The PDK used here is ASAP7 with modified .lib files: the timing, capacitance and power values were changed, while the .lef, .gds and wire RC files are unchanged. All results below are for the modified .lib, and differ from what the original PDK gives.

[src/rtl/debounce_pkg.sv]
// Shared types and elaboration-time helpers for the multi-button debounce scheduler.
package debounce_pkg;

  typedef enum logic [1:0] {
    LO_STABLE,
    CHK_HI,
    HI_STABLE,
    CHK_LO
  } ch_state_t;

  // Clocks per sample tick, rounded to nearest and never below one.
  function automatic int tick_cycles(input longint clk_freq, input real db_time, input int samples);
    real r;
    int  n;
    r = real'(clk_freq) * db_time / real'(samples);
    n = int'(r);
    return (n < 1) ? 1 : n;
  endfunction

  // $clog2 that still yields a usable 1-bit width for counts of 0 or 1.
  function automatic int clog2_min1(input int n);
    return (n <= 1) ? 1 : $clog2(n);
  endfunction

endpackage

[src/rtl/debounce_channel.sv]
// One button channel: 2-flop synchronizer, 4-state debounce FSM advanced by the
// shared sample tick, registered debounced level and one-clock press pulse.
module debounce_channel
  import debounce_pkg::*;
#(
  parameter int SAMPLES = 10
) (
  input  logic clk,
  input  logic reset,
  input  logic btn,
  input  logic tick,
  output logic db_level,
  output logic press
);

  localparam int CNT_W = clog2_min1(SAMPLES);

  logic [1:0]       sync;
  logic             btn_s;
  ch_state_t        state, state_nxt;
  logic [CNT_W-1:0] cnt, cnt_nxt;
  logic             db_nxt, press_nxt;

  assign btn_s = sync[1];

  // NOTE: sequential state uses non-blocking assignments only, so every flop
  // samples pre-edge values regardless of process ordering.
  always_ff @(posedge clk) begin
    if (reset) begin
      sync     <= '0;
      state    <= LO_STABLE;
      cnt      <= '0;
      db_level <= 1'b0;
      press    <= 1'b0;
    end else begin
      sync     <= {sync[0], btn};
      state    <= state_nxt;
      cnt      <= cnt_nxt;
      db_level <= db_nxt;
      press    <= press_nxt;
    end
  end

  // NOTE: every output of this block gets a default first; a missed branch
  // would otherwise infer a latch.
  always_comb begin
    state_nxt = state;
    cnt_nxt   = cnt;
    db_nxt    = db_level;
    press_nxt = 1'b0;
    if (tick) begin
      unique case (state)
        LO_STABLE: if (btn_s) begin
          state_nxt = CHK_HI;
          cnt_nxt   = '0;
        end
        CHK_HI: begin
          if (!btn_s) begin
            state_nxt = LO_STABLE;
          end else if (cnt == CNT_W'(SAMPLES - 1)) begin
            state_nxt = HI_STABLE;
            db_nxt    = 1'b1;
            press_nxt = 1'b1;
          end else begin
            cnt_nxt = cnt + CNT_W'(1);
          end
        end
        HI_STABLE: if (!btn_s) begin
          state_nxt = CHK_LO;
          cnt_nxt   = '0;
        end
        CHK_LO: begin
          if (btn_s) begin
            state_nxt = HI_STABLE;
          end else if (cnt == CNT_W'(SAMPLES - 1)) begin
            state_nxt = LO_STABLE;
            db_nxt    = 1'b0;
          end else begin
            cnt_nxt = cnt + CNT_W'(1);
          end
        end
        default: state_nxt = LO_STABLE;
      endcase
    end
  end

endmodule

[src/rtl/debounce_scheduler.sv]
// N_BTN debounce channels sharing one sample-tick prescaler; press events are
// queued per channel and handed out round-robin on a valid/ready port.
module debounce_scheduler
  import debounce_pkg::*;
#(
  parameter int  N_BTN    = 4,
  parameter int  CLK_FREQ = 100_000_000,
  parameter real DB_TIME  = 0.005,
  parameter int  SAMPLES  = 10
) (
  input  logic                     clk,
  input  logic                     reset,
  input  logic [N_BTN-1:0]         btn,
  output logic [N_BTN-1:0]         db_level,
  output logic                     evt_valid,
  output logic [$clog2(N_BTN)-1:0] evt_id,
  input  logic                     evt_ready,
  output logic                     overrun
);

  localparam int TICK_CYCLES = tick_cycles(CLK_FREQ, DB_TIME, SAMPLES);
  localparam int PS_W        = clog2_min1(TICK_CYCLES);
  localparam int ID_W        = $clog2(N_BTN);

  logic [PS_W-1:0]  ps;
  logic             tick;
  logic [N_BTN-1:0] press, pending, clr, avail;
  logic [ID_W-1:0]  last_id, base, grant, cand;
  logic             accept, found;

  assign tick = (ps == PS_W'(TICK_CYCLES - 1));

  always_ff @(posedge clk) begin
    if (reset) ps <= '0;
    else       ps <= tick ? '0 : ps + PS_W'(1);
  end

  for (genvar i = 0; i < N_BTN; i++) begin : gen_ch
    debounce_channel #(.SAMPLES(SAMPLES)) u_ch (
      .clk      (clk),
      .reset    (reset),
      .btn      (btn[i]),
      .tick     (tick),
      .db_level (db_level[i]),
      .press    (press[i])
    );
  end

  // The bit being accepted is excluded both from the overrun test and from the
  // next search, so a press coinciding with its own accept is queued, not lost.
  assign accept = evt_valid & evt_ready;
  assign clr    = accept ? ({{(N_BTN-1){1'b0}}, 1'b1} << evt_id) : '0;
  assign avail  = pending & ~clr;
  assign base   = accept ? evt_id : last_id;

  always_comb begin
    found = 1'b0;
    grant = '0;
    cand  = '0;
    for (int k = 1; k <= N_BTN; k++) begin
      cand = ID_W'((int'(base) + k) % N_BTN);
      if (!found && avail[cand]) begin
        found = 1'b1;
        grant = cand;
      end
    end
  end

  always_ff @(posedge clk) begin
    if (reset) begin
      pending   <= '0;
      overrun   <= 1'b0;
      evt_valid <= 1'b0;
      evt_id    <= '0;
      last_id   <= ID_W'(N_BTN - 1);
    end else begin
      pending <= avail | press;
      if (|(press & avail)) overrun <= 1'b1;
      if (accept) last_id <= evt_id;
      if (!evt_valid || accept) begin
        evt_valid <= found;
        if (found) evt_id <= grant;
      end
    end
  end

endmodule

[config.mk]
export PLATFORM = asap7
export DESIGN_NAME = debounce_scheduler
export DESIGN_NICKNAME = d
export VERILOG_FILES = /design/src/rtl/debounce_pkg.sv /design/src/rtl/debounce_channel.sv /design/src/rtl/debounce_scheduler.sv
export SDC_FILE = /design/constraint.sdc
export NUM_CORES = 1
export LEC_CHECK = 0
export BUFFER_PORTS_ARGS = -buffer_cell BUFx2_ASAP7_75t_R
export CORE_UTILIZATION = 45
export CORNER = WC
export CTS_BUF_LIST = BUFx4_ASAP7_75t_R BUFx8_ASAP7_75t_R BUFx16f_ASAP7_75t_R
export DETAILED_ROUTE_END_ITERATION = 7
export GPL_TIMING_DRIVEN = 1
export SYNTH_ARGS = -nofsm -noshare
export SYNTH_HDL_FRONTEND = slang
export SYNTH_SLANG_ARGS = --single-unit
export WC_NLDM_LIB_FILES = /design/modified/asap7sc7p5t_AO_RVT_SS_nldm_211120.lib /design/modified/asap7sc7p5t_INVBUF_RVT_SS_nldm_220122.lib /design/modified/asap7sc7p5t_OA_RVT_SS_nldm_211120.lib /design/modified/asap7sc7p5t_SIMPLE_RVT_SS_nldm_211120.lib /design/modified/asap7sc7p5t_SEQ_RVT_SS_nldm_220123.lib
[constraint.sdc]
# times in ps, capacitances in fF
create_clock -name clk -period 930 [get_ports clk]
set_input_delay 46.5 -clock clk [delete_from_list [all_inputs] [get_ports clk]]
set_output_delay 46.5 -clock clk [all_outputs]
set_load 5 [all_outputs]
[asap7_excerpts/config.mk]
# Some lines of asap7/config.mk
# The design's config.mk overrides what is set with ?=.
export DONT_USE_CELLS          = *x1p*_ASAP7* *xp*_ASAP7*
export DONT_USE_CELLS          += SDF* ICG*
export PLACE_DENSITY ?= 0.60
export MIN_ROUTING_LAYER       ?= M2
export MIN_CLK_ROUTING_LAYER   ?= M4
export MAX_ROUTING_LAYER       ?= M7
[asap7_excerpts/tech.lef]
# Some lines of asap7/lef/asap7_tech_1x_201209.lef
LAYER M1
  TYPE ROUTING ;
  DIRECTION VERTICAL ;
  PITCH 0.036 ;
  WIDTH 0.018 ;
END M1
LAYER M2
  TYPE ROUTING ;
  DIRECTION HORIZONTAL ;
  WIDTH 0.018 ;
  PITCH 0.045 0.036 ;
END M2
LAYER M3
  TYPE ROUTING ;
  DIRECTION VERTICAL ;
  PITCH 0.036 ;
  WIDTH 0.018 ;
END M3
LAYER M4
  TYPE ROUTING ;
  DIRECTION HORIZONTAL ;
  PITCH 0.048 ;
  WIDTH 0.024 ;
END M4
LAYER M5
  TYPE ROUTING ;
  DIRECTION VERTICAL ;
  PITCH 0.048 ;
  WIDTH 0.024 ;
END M5
LAYER M6
  TYPE ROUTING ;
  DIRECTION HORIZONTAL ;
  PITCH 0.064 ;
  WIDTH 0.032 ;
END M6
LAYER M7
  TYPE ROUTING ;
  DIRECTION VERTICAL ;
  PITCH 0.064 ;
  WIDTH 0.032 ;
  TYPE ROUTING ;
  DIRECTION VERTICAL ;
END M7
# Some lines of asap7/lef/asap7sc7p5t_28_R_1x_220121a.lef
SITE asap7sc7p5t
  CLASS CORE ;
  SIZE 0.054 BY 0.270 ;
END asap7sc7p5t
[asap7_excerpts/setRC.tcl]
# Some lines of asap7/setRC.tcl
# kohm/um and fF/um, for estimates until the routed wires are extracted.
set_layer_rc -layer M2 -resistance 4.62311E-02 -capacitance 1.84542E-01
set_layer_rc -layer M3 -resistance 3.63251E-02 -capacitance 1.53955E-01
set_layer_rc -layer M4 -resistance 2.03083E-02 -capacitance 1.89434E-01
set_layer_rc -layer M5 -resistance 1.93005E-02 -capacitance 1.71593E-01
set_layer_rc -layer M6 -resistance 1.18619E-02 -capacitance 1.76146E-01
set_layer_rc -layer M7 -resistance 1.25311E-02 -capacitance 1.47030E-01
set_wire_rc -signal -resistance 3.23151E-02 -capacitance 1.73323E-01
set_wire_rc -clock -resistance 5.13971E-02 -capacitance 1.44549E-01
[asap7_excerpts/modified/cells.lib]
/* Modified .lib (not the original ASAP7 values) */
/* An excerpt, not the whole library; the values are the modified ones that the flow read. Cells:
   for some kinds of gate, the type with the most total area after synthesis (run 1). Some cells of
   the worst setup path after layout (run 1) are included. Delay tables are given for some arcs of
   that path, cut to the rows and columns near its slews and loads. Further tables are examples,
   with their first few index points only. Units and nominal conditions, the same in each file, are
   given once. Other cells, attributes and tables are omitted. */
/* /design/modified/asap7sc7p5t_AO_RVT_SS_nldm_211120.lib (modified) */
library (asap7sc7p5t_AO_RVT_SS_nldm_211120) {
  delay_model : table_lookup;
  capacitive_load_unit (1,ff);
  leakage_power_unit : "1pW";
  time_unit : "1ps";
  voltage_unit : "1V";
  input_threshold_pct_fall : 50;
  input_threshold_pct_rise : 50;
  nom_voltage : 0.63;
  output_threshold_pct_fall : 50;
  output_threshold_pct_rise : 50;
  slew_lower_threshold_pct_fall : 10;
  slew_lower_threshold_pct_rise : 10;
  slew_upper_threshold_pct_fall : 90;
  slew_upper_threshold_pct_rise : 90;
  lu_table_template (delay_template_7x7_x1) {
    variable_1 : input_net_transition;
    variable_2 : total_output_net_capacitance;
  }
  cell (AOI21x1_ASAP7_75t_R) {
    area : 0.11664;
    leakage_power () {
      value : 2315.23;
    }
    pin (Y) {
      direction : output;
      function : "(!A1 * !B) + (!A2 * !B)";
      max_capacitance : 23.04;
      timing () {
        related_pin : "A2";
        timing_sense : negative_unate;
        timing_type : combinational;
        cell_rise (delay_template_7x7_x1) {
          index_1 ("20, 40");
          index_2 ("0.72, 1.44");
          values ( \
            "15.8106, 19.6929", \
            "19.1874, 23.6856" \
          );
        }
      }
    }
    pin (A1) {
      direction : input;
      capacitance : 1.29711;
      rise_capacitance : 1.28622;
      fall_capacitance : 1.29711;
    }
    pin (A2) {
      direction : input;
      capacitance : 1.11554;
      rise_capacitance : 1.11554;
      fall_capacitance : 1.11271;
    }
    pin (B) {
      direction : input;
      capacitance : 1.3436;
      rise_capacitance : 1.3436;
      fall_capacitance : 1.34094;
    }
  }
}
/* /design/modified/asap7sc7p5t_INVBUF_RVT_SS_nldm_220122.lib (modified) */
library (asap7sc7p5t_INVBUF_RVT_SS_nldm_211120) {
  lu_table_template (delay_template_7x7_x1) {
    variable_1 : input_net_transition;
    variable_2 : total_output_net_capacitance;
  }
  cell (BUFx2_ASAP7_75t_R) {
    area : 0.0729;
    leakage_power () {
      value : 4092.4;
    }
    pin (Y) {
      direction : output;
      function : "A";
      max_capacitance : 92.16;
      timing () {
        related_pin : "A";
        timing_sense : positive_unate;
        timing_type : combinational;
        cell_rise (delay_template_7x7_x1) {
          index_1 ("5, 10");
          index_2 ("1.44, 2.88");
          values ( \
            "18.7935, 22.8727", \
            "20.2542, 24.3517" \
          );
        }
      }
    }
    pin (A) {
      direction : input;
      capacitance : 0.52676;
      rise_capacitance : 0.52676;
      fall_capacitance : 0.52663;
    }
  }
  cell (INVx1_ASAP7_75t_R) {
    area : 0.04374;
    leakage_power () {
      value : 1407.24;
    }
    pin (Y) {
      direction : output;
      function : "!A";
      max_capacitance : 46.08;
      timing () {
        related_pin : "A";
        timing_sense : negative_unate;
        timing_type : combinational;
        cell_rise (delay_template_7x7_x1) {
          index_1 ("5, 10");
          index_2 ("0.72, 1.44");
          values ( \
            "10.7309, 15.7932", \
            "12.6419, 17.7391" \
          );
        }
      }
    }
    pin (A) {
      direction : input;
      capacitance : 0.671369;
      rise_capacitance : 0.671369;
      fall_capacitance : 0.67061;
    }
  }
}
/* /design/modified/asap7sc7p5t_OA_RVT_SS_nldm_211120.lib (modified) */
library (asap7sc7p5t_OA_RVT_SS_nldm_211120) {
  lu_table_template (delay_template_7x7_x1) {
    variable_1 : input_net_transition;
    variable_2 : total_output_net_capacitance;
  }
  cell (OA21x2_ASAP7_75t_R) {
    area : 0.10206;
    leakage_power () {
      value : 3194.47;
    }
    pin (Y) {
      direction : output;
      function : "(A1 * B) + (A2 * B)";
      max_capacitance : 92.16;
      timing () {
        related_pin : "A1";
        timing_sense : positive_unate;
        timing_type : combinational;
        cell_rise (delay_template_7x7_x1) {
          index_1 ("5, 10, 20");
          index_2 ("1.44, 2.88, 5.76");
          values ( \
            "24.7618, 29.5196, 37.8238", \
            "26.0173, 30.7817, 39.0886", \
            "28.8482, 33.5898, 41.9031" \
          );
        }
      }
    }
    pin (A1) {
      direction : input;
      capacitance : 0.569436;
      rise_capacitance : 0.564247;
      fall_capacitance : 0.569436;
    }
    pin (A2) {
      direction : input;
      capacitance : 0.602646;
      rise_capacitance : 0.602646;
      fall_capacitance : 0.601781;
    }
    pin (B) {
      direction : input;
      capacitance : 0.590085;
      rise_capacitance : 0.590085;
      fall_capacitance : 0.583357;
    }
  }
}
/* /design/modified/asap7sc7p5t_SIMPLE_RVT_SS_nldm_211120.lib (modified) */
library (asap7sc7p5t_SIMPLE_RVT_SS_nldm_211120) {
  lu_table_template (delay_template_7x7_x1) {
    variable_1 : input_net_transition;
    variable_2 : total_output_net_capacitance;
  }
  power_lut_template (power_template_7x7_x1) {
    variable_1 : input_transition_time;
    variable_2 : total_output_net_capacitance;
  }
  cell (AND3x1_ASAP7_75t_R) {
    area : 0.08748;
    leakage_power () {
      value : 1809.36;
    }
    pin (Y) {
      direction : output;
      function : "(A * B * C)";
      max_capacitance : 46.08;
      timing () {
        related_pin : "A";
        timing_sense : positive_unate;
        timing_type : combinational;
        cell_rise (delay_template_7x7_x1) {
          index_1 ("5, 10");
          index_2 ("0.72, 1.44");
          values ( \
            "22.3305, 26.3927", \
            "23.1734, 27.2117" \
          );
        }
      }
      internal_power () {
        related_pin : "C";
        rise_power (power_template_7x7_x1) {
          index_1 ("5, 10");
          index_2 ("0.72, 1.44");
          values ( \
            "0.044424, 0.0460749", \
            "0.0433639, 0.044978" \
          );
        }
      }
    }
    pin (A) {
      direction : input;
      capacitance : 0.526721;
      rise_capacitance : 0.525164;
      fall_capacitance : 0.526721;
    }
    pin (B) {
      direction : input;
      capacitance : 0.490688;
      rise_capacitance : 0.490688;
      fall_capacitance : 0.481905;
    }
    pin (C) {
      direction : input;
      capacitance : 0.489929;
      rise_capacitance : 0.489929;
      fall_capacitance : 0.479449;
    }
  }
  cell (NAND2x1_ASAP7_75t_R) {
    area : 0.08748;
    leakage_power () {
      value : 1509.45;
    }
    pin (Y) {
      direction : output;
      function : "(!A) + (!B)";
      max_capacitance : 46.08;
      timing () {
        related_pin : "A";
        timing_sense : negative_unate;
        timing_type : combinational;
        cell_rise (delay_template_7x7_x1) {
          index_1 ("5, 10");
          index_2 ("0.72, 1.44, 2.88");
          values ( \
            "9.96349, 13.1228, 19.3082", \
            "11.0579, 14.2443, 20.4554" \
          );
        }
      }
      internal_power () {
        related_pin : "B";
        rise_power (power_template_7x7_x1) {
          index_1 ("5, 10, 20");
          index_2 ("0.72, 1.44, 2.88");
          values ( \
            "0.105287, 0.10858, 0.110976", \
            "0.100963, 0.105087, 0.107943", \
            "0.0976052, 0.0998294, 0.103993" \
          );
        }
      }
    }
    pin (A) {
      direction : input;
      capacitance : 0.887903;
      rise_capacitance : 0.887903;
      fall_capacitance : 0.856723;
    }
    pin (B) {
      direction : input;
      capacitance : 0.887466;
      rise_capacitance : 0.887378;
      fall_capacitance : 0.887466;
    }
  }
  cell (NOR2x1_ASAP7_75t_R) {
    area : 0.08748;
    leakage_power () {
      value : 2177.57;
    }
    pin (Y) {
      direction : output;
      function : "(!A * !B)";
      max_capacitance : 46.08;
      timing () {
        related_pin : "A";
        timing_sense : negative_unate;
        timing_type : combinational;
        cell_rise (delay_template_7x7_x1) {
          index_1 ("5, 10, 20");
          index_2 ("0.72, 1.44, 2.88");
          values ( \
            "14.363, 19.1526, 28.6273", \
            "16.0441, 20.8692, 30.3828", \
            "18.9543, 23.8155, 33.3869" \
          );
        }
      }
    }
    pin (A) {
      direction : input;
      capacitance : 0.968411;
      rise_capacitance : 0.940485;
      fall_capacitance : 0.968411;
    }
    pin (B) {
      direction : input;
      capacitance : 0.984324;
      rise_capacitance : 0.984324;
      fall_capacitance : 0.982549;
    }
  }
  cell (OR2x2_ASAP7_75t_R) {
    area : 0.08748;
    pin (Y) {
      direction : output;
      function : "(A) + (B)";
      max_capacitance : 92.16;
      timing () {
        related_pin : "B";
        timing_sense : positive_unate;
        timing_type : combinational;
        cell_fall (delay_template_7x7_x1) {
          index_1 ("20, 40, 80");
          index_2 ("1.44, 2.88, 5.76");
          values ( \
            "39.5708, 44.9098, 53.6934", \
            "45.9369, 51.2337, 59.9708", \
            "56.03, 61.5638, 70.5875" \
          );
        }
      }
    }
    pin (A) {
      direction : input;
      capacitance : 0.567641;
      rise_capacitance : 0.557572;
      fall_capacitance : 0.567641;
    }
    pin (B) {
      direction : input;
      capacitance : 0.584185;
      rise_capacitance : 0.584185;
      fall_capacitance : 0.582978;
    }
  }
  cell (OR3x1_ASAP7_75t_R) {
    area : 0.08748;
    leakage_power () {
      value : 1742.52;
    }
    pin (Y) {
      direction : output;
      function : "(A) + (B) + (C)";
      max_capacitance : 46.08;
      timing () {
        related_pin : "A";
        timing_sense : positive_unate;
        timing_type : combinational;
        cell_fall (delay_template_7x7_x1) {
          index_1 ("40, 80, 160");
          index_2 ("1.44, 2.88, 5.76");
          values ( \
            "55.3463, 64.5524, 80.3706", \
            "65.4237, 74.8382, 90.8276", \
            "78.7473, 88.4276, 104.837" \
          );
        }
      }
    }
    pin (A) {
      direction : input;
      capacitance : 0.659015;
      rise_capacitance : 0.659015;
      fall_capacitance : 0.658127;
    }
    pin (B) {
      direction : input;
      capacitance : 0.613084;
      rise_capacitance : 0.605171;
      fall_capacitance : 0.613084;
    }
    pin (C) {
      direction : input;
      capacitance : 0.613709;
      rise_capacitance : 0.602988;
      fall_capacitance : 0.613709;
    }
  }
  cell (OR4x1_ASAP7_75t_R) {
    area : 0.10206;
    pin (Y) {
      direction : output;
      function : "(A) + (B) + (C) + (D)";
      max_capacitance : 46.08;
      timing () {
        related_pin : "D";
        timing_sense : positive_unate;
        timing_type : combinational;
        cell_fall (delay_template_7x7_x1) {
          index_1 ("10, 20, 40, 80");
          index_2 ("0.72, 1.44, 2.88");
          values ( \
            "59.0683, 65.5042, 75.8044", \
            "60.8991, 67.3434, 77.6404", \
            "64.1496, 70.6014, 80.8904", \
            "69.7414, 76.2754, 86.6019" \
          );
        }
      }
    }
    pin (A) {
      direction : input;
      capacitance : 0.664786;
      rise_capacitance : 0.664786;
      fall_capacitance : 0.661404;
    }
    pin (B) {
      direction : input;
      capacitance : 0.611856;
      rise_capacitance : 0.604177;
      fall_capacitance : 0.611856;
    }
    pin (C) {
      direction : input;
      capacitance : 0.607024;
      rise_capacitance : 0.597536;
      fall_capacitance : 0.607024;
    }
    pin (D) {
      direction : input;
      capacitance : 0.629935;
      rise_capacitance : 0.618349;
      fall_capacitance : 0.629935;
    }
  }
  cell (OR5x1_ASAP7_75t_R) {
    area : 0.11664;
    pin (Y) {
      direction : output;
      function : "(A) + (B) + (C) + (D) + (E)";
      max_capacitance : 46.08;
      timing () {
        related_pin : "A";
        timing_sense : positive_unate;
        timing_type : combinational;
        cell_fall (delay_template_7x7_x1) {
          index_1 ("20, 40");
          index_2 ("2.88, 5.76, 11.52");
          values ( \
            "80.6868, 99.0968, 130.668", \
            "84.9252, 103.335, 134.869" \
          );
        }
      }
    }
    pin (A) {
      direction : input;
      capacitance : 0.57967;
      rise_capacitance : 0.57967;
      fall_capacitance : 0.577171;
    }
    pin (B) {
      direction : input;
      capacitance : 0.521687;
      rise_capacitance : 0.514204;
      fall_capacitance : 0.521687;
    }
    pin (C) {
      direction : input;
      capacitance : 0.519833;
      rise_capacitance : 0.510091;
      fall_capacitance : 0.519833;
    }
    pin (D) {
      direction : input;
      capacitance : 0.521369;
      rise_capacitance : 0.509894;
      fall_capacitance : 0.521369;
    }
    pin (E) {
      direction : input;
      capacitance : 0.566004;
      rise_capacitance : 0.553343;
      fall_capacitance : 0.566004;
    }
  }
  cell (XNOR2x2_ASAP7_75t_R) {
    area : 0.16038;
    leakage_power () {
      value : 6789.52;
    }
    pin (Y) {
      direction : output;
      function : "(A * B) + (!A * !B)";
      max_capacitance : 92.16;
      timing () {
        related_pin : "A";
        timing_sense : positive_unate;
        timing_type : combinational;
        when : "B";
        cell_rise (delay_template_7x7_x1) {
          index_1 ("5, 10, 20");
          index_2 ("1.44, 2.88");
          values ( \
            "21.9136, 25.9578", \
            "22.823, 26.8686", \
            "24.6155, 28.6536" \
          );
        }
      }
    }
    pin (A) {
      direction : input;
      capacitance : 0.983388;
      rise_capacitance : 0.982501;
      fall_capacitance : 0.983388;
    }
    pin (B) {
      direction : input;
      capacitance : 0.936082;
      rise_capacitance : 0.936082;
      fall_capacitance : 0.843276;
    }
  }
}
/* /design/modified/asap7sc7p5t_SEQ_RVT_SS_nldm_220123.lib (modified) */
library (asap7sc7p5t_SEQ_RVT_SS_nldm_220123) {
  lu_table_template (delay_template_7x7) {
    variable_1 : input_net_transition;
    variable_2 : total_output_net_capacitance;
  }
  power_lut_template (passive_power_template_7x1) {
    variable_1 : input_transition_time;
  }
  cell (DFFHQNx1_ASAP7_75t_R) {
    area : 0.2916;
    leakage_power () {
      value : 4155.68;
    }
    pin (QN) {
      direction : output;
      function : "IQN";
      max_capacitance : 46.08;
      timing () {
        related_pin : "CLK";
        timing_sense : non_unate;
        timing_type : rising_edge;
        cell_fall (delay_template_7x7) {
          index_1 ("20, 40, 80");
          index_2 ("2.88, 5.76");
          values ( \
            "69.9051, 83.8135", \
            "74.8914, 88.8023", \
            "82.6477, 96.5571" \
          );
        }
      }
    }
    pin (CLK) {
      direction : input;
      capacitance : 0.486835;
      rise_capacitance : 0.486758;
      fall_capacitance : 0.486835;
      internal_power () {
        when : "(!D * !QN)";
        fall_power (passive_power_template_7x1) {
          index_1 ("5, 10");
          values ( \
            "0.297859, 0.296471" \
          );
        }
      }
    }
    pin (D) {
      direction : input;
      capacitance : 0.571951;
      rise_capacitance : 0.571951;
      fall_capacitance : 0.565336;
    }
    ff (IQN,IQNN) {
      clocked_on : "CLK";
      next_state : "!D";
    }
  }
}
(results with the modified .lib)
# After elaboration in Yosys (flattened, before gate mapping)

Index checks and enable logic that the tools add are counted.
W data, S select, Z words.

Muxes and demuxes: 94
Bitwise operators: 14
Equal/unequal tests: 49
Shift operators: 1
Reduce and logical (&&, ||, !) cells: 35
Add/sub/neg operators: 9
Order comparisons: 4

Operator list:

| operator                | count |
|---|---|
| $mux W4                 | 21 |
| $pmux W4 S4             | 4 |
| $mux W2                 | 29 |
| $reduce_and A5 Y1       | 8 |
| $ne A2 B1 Y1 const B    | 16 |
| $pmux W2 S4             | 4 |
| $mux W1                 | 28 |
| $reduce_and A6 Y1       | 4 |
| $reduce_or A4 Y1        | 5 |
| $add A16 B1 Y16 const B | 1 |
| $add A4 B1 Y4 const B   | 4 |
| $eq A16 B16 Y1 const B  | 1 |
| $eq A2 B2 Y1 const B    | 8 |
| $eq A4 B4 Y1 const B    | 4 |
| $ne A2 B2 Y1 const B    | 8 |
| $lt A2 B3 Y1 const B    | 4 |
| $ne A3 B1 Y1 const B    | 4 |
| $ne A3 B3 Y1 const B    | 4 |
| $not A1 Y1              | 9 |
| $and A4 B4 Y4           | 2 |
| $bmux W1 S2             | 4 |
| $eq A2 B1 Y1 const B    | 4 |
| $logic_not A2 Y1        | 4 |
| $pmux W1 S2             | 4 |
| 12 further kinds        | 22 |

Input port bits: 7
Register bits: 66

# Longest topological paths before layout

Gate-level depths: netlist (run 1).

Word-level depth: 17
Depth in mapped cells: 7

# Modules after synthesis

A second synthesis (run 1) with hierarchy kept.

Cell total of the unflattened synthesis: 395
Area total of the unflattened synthesis: 50.680 sq um

Modules (own cells, without submodules):

| module             | instances | area each (sq um) | cells an instance |
|---|---|---|---|
| debounce_channel   | 4         | 7.275             | 56 |
| debounce_scheduler | 1         | 21.578            | 171 |

# Worst setup path before layout (run 1)

No wires, ideal clock.

Path kind: register to register
From: reg ps[0]
To: reg gen_ch[1].u_ch.cnt[1]
Setup slack: 483.4 ps
Cell stages (with the launch flop): 7
Arrival time: 424.7 ps
Period minus slack after synthesis: 446.6 ps
Cell sequence: DFFHQNx1 OR3x1 OR2x2 OR5x1 OR3x1 OR4x1 AOI21x1

Longest elaborated chain between the ends: 2

RTL lines:

| item                        | RTL line                 | text |
|---|---|---|
| from (decl)                 | debounce_scheduler.sv:25 | `logic [PS_W-1:0] ps;` |
| from (signal assigned)      | debounce_scheduler.sv:35 | `else ps <= tick ? '0 : ps + PS_W'(1);` |
| $eq A16 B16 Y1              | debounce_scheduler.sv:31 | `assign tick = (ps == PS_W'(TICK_CYCLES - 1));` |
| $reduce_and A5 Y1 (no line) | --                       |  |
| to (signal assigned)        | debounce_channel.sv:38   | `cnt <= cnt_nxt;` |
| to (decl)                   | debounce_channel.sv:21   | `logic [CNT_W-1:0] cnt, cnt_nxt;` |

Every way passes these cells.
A chain may end at the register's enable or synchronous reset.

# Worst setup path after layout (run 1)

Ends and elaborated chain as after synthesis.

# Cells and area after synthesis (run 1), for the excerpt's cell types

Cells by type:

| cell type                     | count | area of all instances (sq um) |
|---|---|---|
| DFFHQNx1                      | 66    | 19.246 |
| AND3x1                        | 26    | 2.274 |
| NAND2x1                       | 25    | 2.187 |
| OA21x2                        | 20    | 2.041 |
| NOR2x1                        | 20    | 1.750 |
| INVx1                         | 38    | 1.662 |
| AOI21x1                       | 14    | 1.633 |
| BUFx2                         | 15    | 1.094 |
| OR3x1                         | 12    | 1.050 |
| XNOR2x2                       | 6     | 0.962 |
| OR2x2                         | 9     | 0.787 |
| OR5x1                         | 6     | 0.700 |
| OR4x1                         | 6     | 0.612 |
| types not in the excerpt (15) | 94    | 11.052 |
| all cells                     | 357   | 47.050 |

# Cell delays on the worst setup path of the routed design (run 1)

Extracted parasitics: loads include the wires, and delays are computed at the effective capacitance, not at the whole load.

Path kind: register to register
Clock arrival at the launching flip-flop: 67.2 ps

Arc by arc:

| cell type | pins      | edge in and out | input wire delay (ps) | input transition (ps) | fanout | output load (fF) | arc delay (ps) |
|---|---|---|---|---|---|---|---|
| DFFHQNx1  | CLK to QN | rise to fall    | 0.0                   | 26.1                  | 5      | 4.09             | 77.1 |
| OR3x1     | A to Y    | fall to fall    | 0.3                   | 50.1                  | 4      | 3.21             | 68.9 |
| OR2x2     | B to Y    | fall to fall    | 0.1                   | 45.5                  | 3      | 2.33             | 50.6 |
| OR5x1     | A to Y    | fall to fall    | 0.2                   | 23.1                  | 8      | 6.82             | 105.1 |
| OR3x1     | A to Y    | fall to fall    | 1.3                   | 92.3                  | 3      | 2.39             | 73.5 |
| OR4x1     | D to Y    | fall to fall    | 0.3                   | 38.6                  | 1      | 1.41             | 70.1 |
| AOI21x1   | A2 to Y   | fall to rise    | 0.2                   | 30.6                  | 1      | 0.73             | 17.7 |

Arrival time: 532.5 ps
Required time: 980.1 ps
Setup slack: 447.6 ps

(results with the modified .lib)
==> flow_metrics.py, run 1 <==
metrics = {
    "outcome": {
        "status": "finished clean",
    },
    "timing": {
        "fmax_ghz": 2.07,
        "min_period_over_period_pct": 51.9,
        "slew_headroom_pct": 38.2,
        "hold_viol": 0,
        "skew_ps": 4.35,
        "slew_viol_final": 0,
        "worst_pin_slew_ps": 198,
        "fin_crit_ps": 482,
        "fin_ws_ps": 448,
        "fin_setup_tns_ps": 0,
        "setup_viol": 0,
        "rsz0062_at_grt": "no",
    },
    "yosys": {
        "netlist_instances": 357,
        "synthTopCellsByCount": "DFFHQNx1, INVx1, AND3x1, NAND2x1, AND2x2",
        "ys_types": 28,
        "synth_area_leaders": "DFFHQNx1, AND3x1, NAND2x1, OA21x2, AND2x2",
        "synthesis.nets": 364,
        "synthArstFlopShare_pct": 0,
        "synth.avg_cell_area_um2": 0.132,
        "ys.flop_type": "DFFHQNx1",
        "yosysMostFrequentCell": "DFFHQNx1",
        "netlist_area_um2": 47.1,
        "yosysTopAreaCellShare_pct": 40.9,
        "ys_seq_area_share_pct": 40.9,
        "ys_ff_latch": 66,
        "yosys.area.top_type": "DFFHQNx1",
        "yosysWarnings": 1,
    },
    "setup_path": {
        "rrSetupSlack_ps": 448,
        "cp_data_required_time_ps": 980,
        "cp-end-kind": "flop",
        "cp_max_fo": 8,
        "endpoint": "gen_ch[1].u_ch.cnt[1]$_SDFFE_PP0P_",
        "critPathKind": "reg -> reg",
        "cp-startpoint": "ps[0]$_SDFF_PP0_",
        "ff2ff_path_depth": 6,
        "critPathLaunchType": "flop",
        "crit_chain": "OR3x1 > OR2x2 > OR5x1 > OR3x1 > OR4x1 > AOI21x1",
        "arrival_ps": 532,
        "cpMaxStageDelayCell": "OR5x1",
        "r2r-end": "gen_ch[1].u_ch.cnt[1]$_SDFFE_PP0P_",
        "critPathMaxStageDelay_ps": 105,
        "crit_path_frequent_cell": "OR3x1",
        "r2r_start": "ps[0]$_SDFF_PP0_",
    },
    "cts": {
        "ctsRootBufferMaster": "BUFx4",
        "tritoncts": "done",
        "cts_num_sinks": 66,
        "clk_pin_slew_ps": 27,
        "clkLatencyLatePin_ps": 68,
        "cts_buffer_depth": 2,
        "cts_made_buffers": 9,
        "htree_levels": 3,
        "cts_setup_buffers": 0,
    },
    "placed_design": {
        "dp_slack_ps": 451,
        "dp_hpwl_um": 536,
        "gp_congestion": 0.548,
        "numPortBuffers": 14,
    },
    "power_and_ir_drop": {
        "p_int_uw": 59.0,
        "p_leak_nw": 963,
        "p_comb_share_pct": 4.5,
        "seqPwrFrac_pct": 50.9,
        "p_sw_uw": 28.1,
        "vdd_drop_max_mv": 0.620,
        "power_density_nw_per_um2": 1730,
        "power.share.clock_pct": 44.6,
        "p_sw_share_pct": 31.9,
        "p_total_uw": 88.1,
    },
    "detailed_routing": {
        "first_pass_iters": 3,
        "detail-route-antenna-nets": 0,
        "wirelength_um": 762,
        "drtIter0Drc": 76,
        "drc": 0,
        "wl_per_cell_um": 1.69,
        "viasPerCell": 6.80,
        "num_vias": 3062,
    },
    "global_route": {
        "grt_start_max_net_pins": 26,
        "grt_pass1_wl_mm": 1.27,
        "grt_pass1_vias": 2824,
        "grt-ovfl-total": 0,
        "grt_usage_pct": 6.50,
    },
    "cells_and_area": {
        "multi_input_area_um2": 25.0,
        "regArea_um2": 19.2,
        "final_util_pct": 50.3,
        "area_growth_pct": 8.46,
        "drive_above_1_share_pct": 30.6,
        "nets": 378,
        "fill_cells": 543,
        "diodes": 0,
    },
    "floorplan": {
        "row_count": 37,
        "start_util_pct": 46.4,
        "fp.coreArea_um2": 101,
        "die_h_um": 12.2,
        "die_area_um2": 149,
        "die_w_um": 12.2,
        "io_pins": 15,
    },
    "run": {
        "cap_viol_max_count": 0,
    },
    "worst_hold_path": {
        "hp-class": "in -> reg",
    },
}
-- worst max-delay path: cells and delay by family (launching register included) --
family,cells,cell delay (ps)
AOI/OAI and AO/OA,1,18
DFF,1,77
and+or+nand+nor,5,368
-- cell families (layout without fill, tap and decap cells) --
kind of cell / Yosys count / count (layout) / synth area share, %
flip-flops: 66 / 66 / 40.9
buffers and inverters: 54 / 73 / 6.04
XOR/XNOR: 13 / 13 / 4.46
AND/OR/NAND/NOR: 144 / 144 / 28.1
AO/OA/AOI/OAI: 80 / 80 / 20.5
-- flip-flops by register name (all words and copies together), names as in the netlist --
signal                flops
gen_ch.u_ch.cnt          16
ps                       16
gen_ch.u_ch.state         8
gen_ch.u_ch.sync          8
gen_ch.u_ch.db_level      4
gen_ch.u_ch.press         4
pending                   4
evt_id                    2
last_id                   2
evt_valid                 1
overrun                   1
-- layout by cell type (no fill, tap or decap), types with 9 or more instances in the layout --
master / Yosys / layout
OR3x1: 12 / 12
AND4x1: 13 / 13
OA211x2: 13 / 13
BUFx2: 15 / 19
BUFx4: 0 / 11
OR2x2: 9 / 9
AO21x1: 11 / 11
AND2x2: 21 / 21
OA21x2: 20 / 20
INVx1: 38 / 38
AND3x1: 26 / 26
DFFHQNx1: 66 / 66
NAND2x1: 25 / 25
AOI21x1: 14 / 14
NOR2x1: 20 / 20
-- power groups by stage --
| stage | sequential, mW | combinational (mW) | clock, mW |
|---|---|---|---|
| after floorplan | 0.0463 | 0.00333 | 0 |
| after global placement | 0.0464 | 0.00381 | 0 |
| after detailed placement | 0.0464 | 0.00379 | 0 |
| after CTS | 0.0448 | 0.00398 | 0.0404 |
| after global routing | 0.0449 | 0.00417 | 0.0422 |
| final | 0.0448 | 0.00392 | 0.0393 |
-- how the worst min path moves through the flow --
stage | from | to | slack [ps] | depth (start not counted)
final | btn[0] | gen_ch[0].u_ch.sync[0]$_SDFF_PP0_ | 17 | 3
after global routing | btn[0] | gen_ch[0].u_ch.sync[0]$_SDFF_PP0_ | 13 | 3
after CTS | btn[0] | gen_ch[0].u_ch.sync[0]$_SDFF_PP0_ | 15 | 3
after detailed placement | gen_ch[1].u_ch.sync[0]$_SDFF_PP0_ | gen_ch[1].u_ch.sync[1]$_SDFF_PP0_ | 57 | 1
after global placement | gen_ch[1].u_ch.sync[0]$_SDFF_PP0_ | gen_ch[1].u_ch.sync[1]$_SDFF_PP0_ | 56 | 1
after floorplan | btn[0] | gen_ch[0].u_ch.sync[0]$_SDFF_PP0_ | 52 | 1
-- what timing repair did --
item	in CTS	in global routing
gates resized for setup	0	0
endpoints found under the setup margin	0	0
hold endpoints to repair	4	0
hold buffers	4	0
-- cell type report --
cell class	count	share of cell area, %
multi-input combinational	237	48.9
sequential	66	37.7
tap	74	4.23
inverter	38	3.26
timing repair buffer	19	2.71
clock buffer	12	2.54
clock inverter	4	0.629
-- metal layers --
layer,wire length (um),track usage [%],share of wire [%]
M2,331,15.5,43
M3,367,12.5,48
M4,48,1.82,6.3
M5,14,1.96,1.8
M6,0,0,0
M7,0,0,0
-- stage by stage --
step | cell area (um^2) | hold WS (ps) | instances
floorplan | 47.0 | 52.2 | 357
global placement | 49.1 | 55.9 | 430
detailed placement | 49.1 | 57.2 | 430
CTS | 51.0 | 15.2 | 450
global route | 51.0 | 13.5 | 450
finish | 51.0 | 16.6 | 450
Power figures use the tool's default switching activity.
==> run 2, diff against run 1 <==
Settings changed: PLACE_DENSITY set to 0.66.
Clock period 930 ps to 400 ps, I/O delays scaled along.
(results with the modified .lib)
==> flow_metrics.py, run 2 (synthesized netlist as in run 1, its figures left out) <==
metrics = {
    "detailed_routing": {
        "drc": 0,
        "viasPerCell": 6.48,
        "m3_length_um": 387,
        "wirelength_um": 775,
        "num_vias": 3104,
        "wl_per_cell_um": 1.62,
        "drtIter0Drc": 20,
        "m4_length_um": 44,
        "wl_m2_um": 329,
        "first_pass_iters": 3,
        "detail-route-antenna-nets": 0,
    },
    "timing": {
        "fin_setup_tns_ps": 0,
        "slew_viol_final": 0,
        "worst_pin_slew_ps": 200,
        "slew_headroom_pct": 37.5,
        "fin_ws_ps": 10.6,
        "rsz0062_at_grt": "no",
        "fmax_ghz": 2.57,
        "skew_ps": 4.58,
        "fin_crit_ps": 389,
        "min_period_over_period_pct": 97.3,
        "setup_viol": 0,
        "hold_viol": 0,
    },
    "placed_design": {
        "dp_slack_ps": 6.72,
        "numPortBuffers": 14,
        "dp_hpwl_um": 576,
        "dpl_cell_area_um2": 51.0,
        "gp_congestion": 0.528,
    },
    "setup_path": {
        "cpMaxStageDelayCell": "OR5x1",
        "crit_buf_inv": 0,
        "ff2ff_path_depth": 6,
        "cp_max_fo": 3,
        "r2r-end": "ps[15]$_SDFF_PP0_",
        "critPathKind": "reg -> reg",
        "critPathLaunchType": "flop",
        "cp-end-kind": "flop",
        "rrSetupSlack_ps": 11,
        "path_delay_family": "simple AND/OR/NAND/NOR gates",
        "crit_chain": "OR5x1 > OR5x1 > OR3x1 > OR3x1 > XNOR2x1 > AND2x2",
        "r2r_start": "ps[2]$_SDFF_PP0_",
        "cp_data_required_time_ps": 454,
        "critPathMaxStageDelay_ps": 85,
        "arrival_ps": 443,
    },
    "cells_and_area": {
        "nets": 408,
        "layout_commonest_cell": "DFFHQNx1",
        "diodes": 0,
        "layout_common_cells": "DFFHQNx1, BUFx2, INVx1",
        "top_regs": "gen_ch.u_ch.cnt x16, ps x16",
        "final_util_pct": 52.3,
        "area_growth_pct": 12.8,
        "drive_above_1_share_pct": 35.6,
        "final_area_um2": 53.1,
    },
    "global_route": {
        "grt_pass1_wl_mm": 1.31,
        "grt_pass1_vias": 2924,
        "grt-ovfl-total": 0,
        "grt_usage_pct": 6.60,
        "grt_start_max_net_pins": 25,
    },
    "cts": {
        "cts_made_buffers": 9,
        "cts_num_sinks": 66,
        "htree_levels": 3,
        "tritoncts": "done",
        "cts_buffer_depth": 2,
        "clk_pin_slew_ps": 27,
        "cts_setup_buffers": 0,
        "clkLatencyLatePin_ps": 68,
        "ctsResizeCount": 0,
        "ctsRootBufferMaster": "BUFx4",
    },
    "power_and_ir_drop": {
        "vdd_drop_max_mv": 1.75,
        "p_total_uw": 200,
        "p_leak_nw": 1050,
        "power_density_nw_per_um2": 3760,
    },
    "floorplan": {
        "fp.coreArea_um2": 101,
        "start_util_pct": 46.4,
        "die_h_um": 12.2,
        "row_count": 37,
        "die_area_um2": 149,
        "io_pins": 15,
        "die_w_um": 12.2,
    },
    "run": {
        "cap_viol_max_count": 0,
    },
    "worst_hold_path": {
        "holdPathStages": 4,
        "hold_start": "btn[0]",
        "hold_end": "gen_ch[0].u_ch.sync[0]$_SDFF_PP0_",
        "hp-class": "in -> reg",
    },
    "outcome": {
        "status": "finished clean",
    },
}
[run 2: changes by cell type in the layout (fill, tap and decap cells not counted)]
cell / before / now
BUFx4: 11 / 9
INVx2: 1 / 2
INVx4: 1 / 2
BUFx2: 19 / 49
INVx5: 1 / 0
[run 2: report_power, final]
part / internal [mW] / total, mW / switching [mW] / leakage, nW
sequential: 0.102 / 0.104 / 0.00106 / 224
clock: 0.0278 / 0.0861 / 0.0583 / 49.9
combinational: 0.00319 / 0.00994 / 0.00597 / 774
[run 2: worst max-delay path by stage]
stage                     start                                 end  cells past startpoint
6_report       ps[2]$_SDFF_PP0_                   ps[15]$_SDFF_PP0_                      6
5_1_grt        ps[0]$_SDFF_PP0_  gen_ch[1].u_ch.cnt[1]$_SDFFE_PP0P_                      6
4_1_cts        ps[0]$_SDFF_PP0_  gen_ch[1].u_ch.cnt[1]$_SDFFE_PP0P_                      6
3_5_place_dp   ps[0]$_SDFF_PP0_  gen_ch[1].u_ch.cnt[3]$_SDFFE_PP0P_                      6
3_3_place_gp   ps[0]$_SDFF_PP0_  gen_ch[1].u_ch.cnt[3]$_SDFFE_PP0P_                      6
2_1_floorplan  ps[3]$_SDFF_PP0_                   ps[15]$_SDFF_PP0_                      6
[run 2: per-stage QoR]
stage,hold slack (ps),instances
after CTS,8.64,479
after floorplan,25.7,357
after global placement,44.7,456
after global routing,6.33,479
after detailed placement,44.9,456
final,9.76,479
[run 2: layer usage]
| layer | part of all wire (%) | global-route usage (%) |
|---|---|---|
| M7 | 0 | 0 |
| M6 | 0 | 0 |
| M5 | 1.7 | 1.74 |
| M4 | 5.7 | 1.90 |
| M3 | 50 | 13.7 |
| M2 | 42 | 14.7 |
[run 2: final cells by class]
type,instances,area (um^2)
Clock inverter,5,0.365
Fill cell,536,48.4
Timing Repair Buffer,49,3.57
Clock buffer,10,1.09
Sequential cell,66,19.2
Inverter,38,1.66
Tap cell,74,2.16
Multi-Input combinational cell,237,25.0
[run 2: worst reg2reg max path, stage by stage, from the launching register on]
cell and delay [ps]:
DFFHQNx1 66, OR5x1 79, OR5x1 85, OR3x1 54, OR3x1 58, XNOR2x1 14
AND2x2 20
[run 2: repair_timing]
item / 4_1_cts / 5_1_grt
endpoints found under the hold margin: 4 / 0
hold buffers: 8 / 0
setup endpoints to repair: 0 / 3
